`config.mk`:
```
export PLATFORM = ihp-sg13g2
export DESIGN_NAME = mplier_arbiter
export DESIGN_NICKNAME = d
export VERILOG_FILES = /design/src/rtl/mplier_arbiter.sv
export SDC_FILE = /design/constraint.sdc
export NUM_CORES = 2
export LEC_CHECK = 0
export ABC_AREA = 1
export BUFFER_PORTS_ARGS = -buffer_cell sg13g2_buf_2
export CORE_MARGIN = 20
export CORE_UTILIZATION = 30
export DETAILED_ROUTE_END_ITERATION = 16
export HOLD_SLACK_MARGIN = 0.1
export SETUP_SLACK_MARGIN = 0.5
export SYNTH_ARGS = -nofsm -noshare
export SYNTH_HDL_FRONTEND = slang
export SYNTH_SLANG_ARGS = --single-unit
```
`constraint.sdc`:
```
create_clock -name clk -period 5 [get_ports clk]
set_clock_uncertainty 0.2 [all_clocks]
set_input_delay 0.25 -clock clk [delete_from_list [all_inputs] [get_ports clk]]
set_output_delay 0.25 -clock clk [all_outputs]
set_load 0.005 [all_outputs]
```
`src/rtl/mplier_arbiter.sv`:
```
// ============================================================================
// Module   : mplier_arbiter
// Purpose  : Round-robin sharing of one signed 32x32 multiplier among NUM_REQ
//            requesters; two-stage issue/result pipeline with backpressure.
//            Optional perf counters: define MPLIER_ARB_PERF_EN.
// Revision : 1.0 - initial release
// ============================================================================
`default_nettype none

module mplier_arbiter #(
    parameter int NUM_REQ = 4,
    parameter int ID_W    = 2,
    parameter int TAG_W   = 4
) (
    input  logic                     clk,
    input  logic                     rst_n,
    input  logic [NUM_REQ-1:0]       req_valid,
    output logic [NUM_REQ-1:0]       req_ready,
    input  logic [NUM_REQ*32-1:0]    req_mplier,
    input  logic [NUM_REQ*32-1:0]    req_mcand,
    input  logic [NUM_REQ*TAG_W-1:0] req_tag,
    output logic                     rsp_valid,
    input  logic                     rsp_ready,
    output logic [63:0]              rsp_product,
    output logic [ID_W-1:0]          rsp_id,
    output logic [TAG_W-1:0]         rsp_tag,
    output logic                     busy
`ifdef MPLIER_ARB_PERF_EN
    ,
    output logic [31:0]              perf_issued,
    output logic [31:0]              perf_stall
`endif
);

    logic [31:0]      w_mplier_arr [NUM_REQ];
    logic [31:0]      w_mcand_arr  [NUM_REQ];
    logic [TAG_W-1:0] w_tag_arr    [NUM_REQ];

    for (genvar gi = 0; gi < NUM_REQ; gi++) begin : g_unpack
        assign w_mplier_arr[gi] = req_mplier[gi*32 +: 32];
        assign w_mcand_arr[gi]  = req_mcand[gi*32 +: 32];
        assign w_tag_arr[gi]    = req_tag[gi*TAG_W +: TAG_W];
    end

    logic             r_s1_v;
    logic [31:0]      r_s1_mplier;
    logic [31:0]      r_s1_mcand;
    logic [ID_W-1:0]  r_s1_id;
    logic [TAG_W-1:0] r_s1_tag;
    logic [ID_W-1:0]  r_rr_ptr;

    logic             r_rsp_valid;
    logic [63:0]      r_rsp_product;
    logic [ID_W-1:0]  r_rsp_id;
    logic [TAG_W-1:0] r_rsp_tag;

    logic             w_s2_free;
    logic             w_s1_adv;
    logic             w_s1_free;
    logic [NUM_REQ-1:0] w_grant;
    logic [ID_W-1:0]  w_grant_id;
    logic             w_grant_any;
    logic [ID_W-1:0]  w_scan_idx;
    logic [ID_W-1:0]  w_next_ptr;
    logic [63:0]      w_product;

    assign w_s2_free = !r_rsp_valid || rsp_ready;
    assign w_s1_adv  = r_s1_v && w_s2_free;
    assign w_s1_free = !r_s1_v || w_s1_adv;

    // Scan from the pointer upward; reset also forces the grant off.
    always_comb begin
        w_grant     = '0;
        w_grant_id  = '0;
        w_grant_any = 1'b0;
        w_scan_idx  = '0;
        if (w_s1_free && rst_n) begin
            for (int k = 0; k < NUM_REQ; k++) begin
                w_scan_idx = ID_W'((int'(r_rr_ptr) + k) % NUM_REQ);
                if (!w_grant_any && req_valid[w_scan_idx]) begin
                    w_grant_any          = 1'b1;
                    w_grant_id           = w_scan_idx;
                    w_grant[w_scan_idx]  = 1'b1;
                end
            end
        end
    end

    assign req_ready  = w_grant;
    assign w_next_ptr = (w_grant_id == ID_W'(NUM_REQ - 1)) ? '0 : w_grant_id + 1'b1;

    mplier32x32 u_mplier (
        .mplier  (r_s1_mplier),
        .mcand   (r_s1_mcand),
        .product (w_product)
    );

    always_ff @(posedge clk) begin
        if (!rst_n) begin
            r_s1_v        <= 1'b0;
            r_s1_mplier   <= '0;
            r_s1_mcand    <= '0;
            r_s1_id       <= '0;
            r_s1_tag      <= '0;
            r_rr_ptr      <= '0;
            r_rsp_valid   <= 1'b0;
            r_rsp_product <= '0;
            r_rsp_id      <= '0;
            r_rsp_tag     <= '0;
        end else begin
            if (w_grant_any) begin
                r_s1_v      <= 1'b1;
                r_s1_mplier <= w_mplier_arr[w_grant_id];
                r_s1_mcand  <= w_mcand_arr[w_grant_id];
                r_s1_tag    <= w_tag_arr[w_grant_id];
                r_s1_id     <= w_grant_id;
                r_rr_ptr    <= w_next_ptr;
            end else if (w_s1_adv) begin
                r_s1_v <= 1'b0;
            end

            if (w_s1_adv) begin
                r_rsp_valid   <= 1'b1;
                r_rsp_product <= w_product;
                r_rsp_id      <= r_s1_id;
                r_rsp_tag     <= r_s1_tag;
            end else if (rsp_ready) begin
                r_rsp_valid <= 1'b0;
            end
        end
    end

    assign rsp_valid   = r_rsp_valid;
    assign rsp_product = r_rsp_product;
    assign rsp_id      = r_rsp_id;
    assign rsp_tag     = r_rsp_tag;
    assign busy        = r_s1_v || r_rsp_valid;

`ifdef MPLIER_ARB_PERF_EN
    logic [31:0] r_perf_issued;
    logic [31:0] r_perf_stall;
    logic        w_stall;

    assign w_stall = (|req_valid) && !(|w_grant);

    always_ff @(posedge clk) begin
        if (!rst_n) begin
            r_perf_issued <= '0;
            r_perf_stall  <= '0;
        end else begin
            if (w_grant_any) r_perf_issued <= r_perf_issued + 32'd1;
            if (w_stall)     r_perf_stall  <= r_perf_stall + 32'd1;
        end
    end

    assign perf_issued = r_perf_issued;
    assign perf_stall  = r_perf_stall;
`endif

endmodule

// Shared combinational signed multiplier datapath.
module mplier32x32 (
    input  logic [31:0] mplier,
    input  logic [31:0] mcand,
    output logic [63:0] product
);
    assign product = $signed({{32{mplier[31]}}, mplier}) * $signed({{32{mcand[31]}}, mcand});
endmodule

`default_nettype wire

```
Word-level counts from Yosys, hierarchy flattened:

Index checks and enable logic that the tools add are counted.

* register bits: 144
* bits of input ports: 279
* output and inout bits: 76

* $add $sub $neg: 4
* $mul: 1
* magnitude comparators: 9
* eq/ne operators: 1
* mux-type cells: 51
* bitwise operators: 4
* reduce and logical (&&, ||, !) cells: 19

Operators with widths (count)
* binary-select mux 32 bit (select 2 bit): 2
* 2-to-1 mux 32 bit: 4
* multiplier 32 x 32 -> 64 bit: 1
* 2-to-1 mux 4 bit: 10
* 2-to-1 mux 1 bit: 20
* < comparator 2 x 3 -> 1 bit (second input constant): 4
* 2-to-1 mux 2 bit: 6
* OR 4 bit: 3
* logical AND 1 bit: 9
* binary-select mux 1 bit (select 2 bit): 4
* binary-select mux 4 bit (select 2 bit): 1
* demux 1 bit (select 2 bit): 4
* >= comparator 2 x 1 -> 1 bit (second input constant): 4
* zero test 1 bit: 5
* adder 2 x 1 -> 2 bit (second input constant): 2
* adder 2 bit (second input constant): 2
* nonzero test 2 bit: 2
* >= comparator 3 bit (second input constant): 1
* logical OR 1 bit: 3
* inverter 2 -> 3 bit: 1
* == test 2 bit (second input constant): 1

Longest topological paths before layout:

* depth in word-level cells: 22
* depth in mapped cells: 73

By module:

From an unflattened synthesis, not the netlist that was laid out.

* cells, all modules: 8851
* area, all modules: 94020.8 µm²

Modules (own cells, without submodules)
* mplier32x32: times used 1, cells an instance 7669, area each 77339.3 µm²
* mplier_arbiter: times used 1, cells an instance 1182, area each 16681.6 µm²

Least setup slack after synthesis:

OpenSTA, ideal clock, no wires.

* path kind: register -> register
* start point: register r_s1_mcand[6]
* end point: register r_rsp_product[61], in the netlist rsp_product[61]
* arrival time: 4353 ps
* slack: 329 ps
* cell stages (with the launch flop): 57
* period minus slack after synthesis: 4671 ps
* cell sequence: dfrbpq_1 buf_16 buf_16 buf_16 nand2_2 xor2_1 xor2_1 xor2_1 xnor2_1 xnor2_1 xnor2_1 xor2_1 xnor2_1 xor2_1 xor2_1 xor2_1 xor2_1 xnor2_1 (+21 left out) nand2_2 nand2_2 nand2_2 nand2_2 nand2_2 nand2_2 nand2_2 nand2_2 nand2_2 nand2_2 nand2_2 nand2_2 nand2_2 nand2_2 nand2_2 nand2_2 nor2b_2 nor2b_2

* word-level cells in the longest chain between the ends: 1

Ends and longest elaborated chain
* start: declaration: RTL line 47 `logic [31:0] r_s1_mcand;`
* start signal: assignment: RTL line 114 `r_s1_mcand <= w_mcand_arr[w_grant_id];`
* multiplier 32 x 32 -> 64 bit: RTL line 168 `assign product = $signed({{32{mplier[31]}}, mplier}) * $signed({{32{mcand[31]}}, mcand});`
* end signal: assignment: RTL line 124 `r_rsp_product <= w_product;`
* end: declaration: RTL line 53 `logic [63:0] r_rsp_product;`

No other way between the ends.
A chain may end at the register's enable or synchronous reset.

Final worst setup path:

* start point: register r_s1_mcand[3]
* end point: register r_rsp_product[16], in the netlist rsp_product[16]

Same word-level chain as after synthesis.

==> out/qor.yml <==
synth.avg_cell_area_sq_um: 10.68
yosys-top-cells-area: "xor2_1, xnor2_1, nand2_1, a21oi_1, dfrbpq_1"
whs_endpoint: "rsp_tag[1]$_SDFFE_PN0P_"
maxCapViolCount: 0
drt-initial-drc-count: 3040
start_util_pct: 30.22
setup_viol: 22
swShare_pct: 46.27
tightest_slew_ns: 0.6503
layout.cells.non_filler: 11670
clockBufferDepth: 3
power_switching_mw: 11.67
grt_overflow: 0
tap-cell-count: 0
grt_max_degree: 17
numPortBuffers: 354
violations: "max-fanout violations, negative setup slack"
slowest_stage: "dfrbpq_1"
cts_sinks: 144
crit_top_cell: "buf_1"
clock-root-buffer: "buf_16"
fin_crit_sh_pct: 113.0
ys_seq_elements: 144
drc_errors: 0
dpl_worst_slack_ns: -0.2422
slew_violations: 0
routedWlPerCell_um: 20.69
io_pins: 355
yosysUniqueCellTypes: 34
r2r_cells: 62
synth_top_area_share_pct: 18.68
hold_viol_final: 0
ant_nets: 0
hold_path_class: "flop to flop"
ir_drop_uv: 15580
viasPerCell: 5.160
pwr-share-comb_pct: 83.8
synth_flop_cell: "dfrbpq_1"
worst_r2r_endpoint: "rsp_product[16]$_SDFFE_PN0P_"
worstReg2RegStart: "r_s1_mcand[3]$_SDFFE_PN0P_"
die_x_um: 595.6
arrival_ns: 5.66
p_per_area_mw_per_mm2: 210.1
startpoint_type: "flop"
finalSetupTns_ns: -4.672
worst_slack_ns: -0.6493
regToRegSetupSlack_ns: -0.65
place_inst: 11000
grt_antenna_before_repair: 2
critPathRequiredTime_ns: 5.01
dieHeight_um: 595.6
cts_htree_levels: 5
gr-usage-all-layers_pct: 8.452
place.gp.congestion: 0.5571
cts_tree: "built"
synth_area_leader_cell: "xor2_1"
drive_gt1_share_pct: 10.19
core_area_sq_mm: 0.3065
wl_um: 241500
first_pass_iters: 8
drv_fanout: 1
p_seq_share_pct: 8.0
first_global_vias: 57090
grt_pass1_wl_um: 365400
path_max_fanout: 8
rows: 146
period_minus_slack_ns: 5.649
p_leak_nw: 12210
syn_to_final_growth_pct: 29.55
post-dp-hpwl_um: 199400
status: "complete, but fails checks"
fillCellCount: 20430
criticalPathCategory: "flop to flop"
holdPathStages: 2
final_nets: 11940
synthCells: 8673
endpoint_kind: "flop"
max_freq_ghz: 0.1770
insertion_delay_ns: 0.41
numCtsBuffers: 49
clockPowerShare_pct: 8.2
clk_pin_slew_ns: 0.02
post-route-util_pct: 39.15
slew_headroom_pct: 74.07
ys_warn_count: 1
die-area_sq_mm: 0.3548
max_stage_delay_ns: 0.18
rsz0062_at_grt: "yes"
seq_area_frac_synth_pct: 7.617
p_total_mw: 25.21
p_int_mw: 13.53
dr_total_vias: 60240
min-delay-start: "rsp_tag[1]$_SDFFE_PN0P_"
diodes: 0
synth.cell_area_sq_mm: 0.09262
==> per-stage QoR <==
| step | hold WS (ns) | instance area (sq um) |
|---|---|---|
| after floorplan | 0.07345 | 93660 |
| after global routing | 0.09874 | 120000 |
| after global placement | 0.07611 | 109800 |
| after detailed placement | 0.08701 | 109900 |
| final | 0.1091 | 120000 |
| after CTS | 0.1058 | 117800 |
==> worst max-delay path, delay by kind of cell, from the launching register on <==
| family | cells | cell delay [ns] |
|---|---|---|
| buf+inv | 39 | 2.82 |
| simple gates | 14 | 1.19 |
| xor+xnor | 7 | 0.96 |
| compound gates | 2 | 0.20 |
| flops | 1 | 0.18 |
==> registers in the layout (all words and copies together) (netlist names) <==
register,cells
r_s1_mcand,32
r_s1_mplier,32
r_s1_v,1
rsp_valid,1
rsp_tag,4
r_rr_ptr,2
rsp_product,64
rsp_id,2
r_s1_tag,4
r_s1_id,2
==> Yosys cell counts (195+ instances only) <==
master,number
xnor2_1,885
and2_1,278
nand2_2,195
nand2b_1,234
a21oi_1,801
nor2_1,688
nand2_1,1717
inv_1,795
o21ai_1,335
a21o_1,283
nand3_1,235
xor2_1,1192
==> power groups by stage <==
stage	sequential, mW	combinational, mW	clock (mW)
2_1_floorplan	1.94	14.0	0
4_1_cts	2.02	21.0	2.10
3_5_place_dp	2.03	20.2	0
6_report	2.02	21.1	2.07
3_3_place_gp	2.03	19.9	0
5_1_grt	2.05	23.7	2.21
==> cell type report <==
cell class / count / area (sq um) / share of cell area, %
multi-input cells: 7256 / 75330 / 62.78
repair buffers: 3246 / 29700 / 24.75
flip-flops and latches: 144 / 7082 / 5.902
inverters: 818 / 4521 / 3.768
clock buffers: 49 / 2223 / 1.852
tie cells: 144 / 1045 / 0.8710
clock inverters: 16 / 87.09 / 0.07258
==> routing by layer <==
| layer | GRT usage (%) | routed length [um] |
|---|---|---|
| Metal3 | 13.06 | 97190 |
| Metal4 | 0.3864 | 13780 |
| Metal5 | 0.01613 | 313 |
| Metal2 | 21.11 | 130200 |
==> placed cells by master, fill, tap and decap left out, types with 12 or more instances in the layout <==
| master | n |
|---|---|
| buf_1 | 2241 |
| nand2_1 | 1662 |
| xor2_1 | 1192 |
| xnor2_1 | 885 |
| inv_1 | 802 |
| a21oi_1 | 760 |
| nor2_1 | 674 |
| buf_2 | 557 |
| o21ai_1 | 335 |
| a21o_1 | 282 |
| dlygate4sd3_1 | 280 |
| and2_1 | 278 |
| nand2_2 | 250 |
| nand3_1 | 235 |
| nand2b_1 | 232 |
| nor2b_1 | 173 |
| tiehi | 144 |
| dfrbpq_1 | 129 |
| buf_8 | 127 |
| a22oi_1 | 78 |
| buf_16 | 56 |
| a21oi_2 | 55 |
| nor3_1 | 44 |
| nor2_2 | 44 |
| buf_4 | 34 |
| inv_2 | 29 |
| mux2_1 | 28 |
| dfrbpq_2 | 15 |
| a221oi_1 | 12 |
==> cells by family after synthesis <==
logic type             count (synthesis)  synth area share, %
multiplexers                          28               0.5486
other                                  1             0.007836
buffers and inverters               1272                11.58
XOR/XNOR                            2077                32.55
flip-flops                           144                7.617
AND/OR/NAND/NOR                     3628                31.36
AO/OA/AOI/OAI                       1523                16.33
==> worst max-delay path by stage <==
stage                                      from                            to  slack (ns)  cells past startpoint
finish               r_s1_mcand[3]$_SDFFE_PN0P_  rsp_product[16]$_SDFFE_PN0P_       -0.65                     62
global route        r_s1_mplier[5]$_SDFFE_PN0P_  rsp_product[25]$_SDFFE_PN0P_       -1.14                     59
CTS                  r_s1_mcand[6]$_SDFFE_PN0P_  rsp_product[62]$_SDFFE_PN0P_       -0.20                     60
detailed placement   r_s1_mcand[4]$_SDFFE_PN0P_  rsp_product[62]$_SDFFE_PN0P_       -0.24                     50
global placement    r_s1_mplier[1]$_SDFFE_PN0P_  rsp_product[63]$_SDFFE_PN0P_       -0.19                     64
floorplan            r_s1_mcand[6]$_SDFFE_PN0P_  rsp_product[61]$_SDFFE_PN0P_        0.34                     56
==> repair_timing <==
action	4_1_cts	5_1_grt
gates resized for setup	84	141
hold buffers	213	67
setup buffers	248	83
endpoints found under the hold margin	81	36
setup endpoints to repair	35	48
pin swaps	105	211
(Power assumes the default switching activity.)
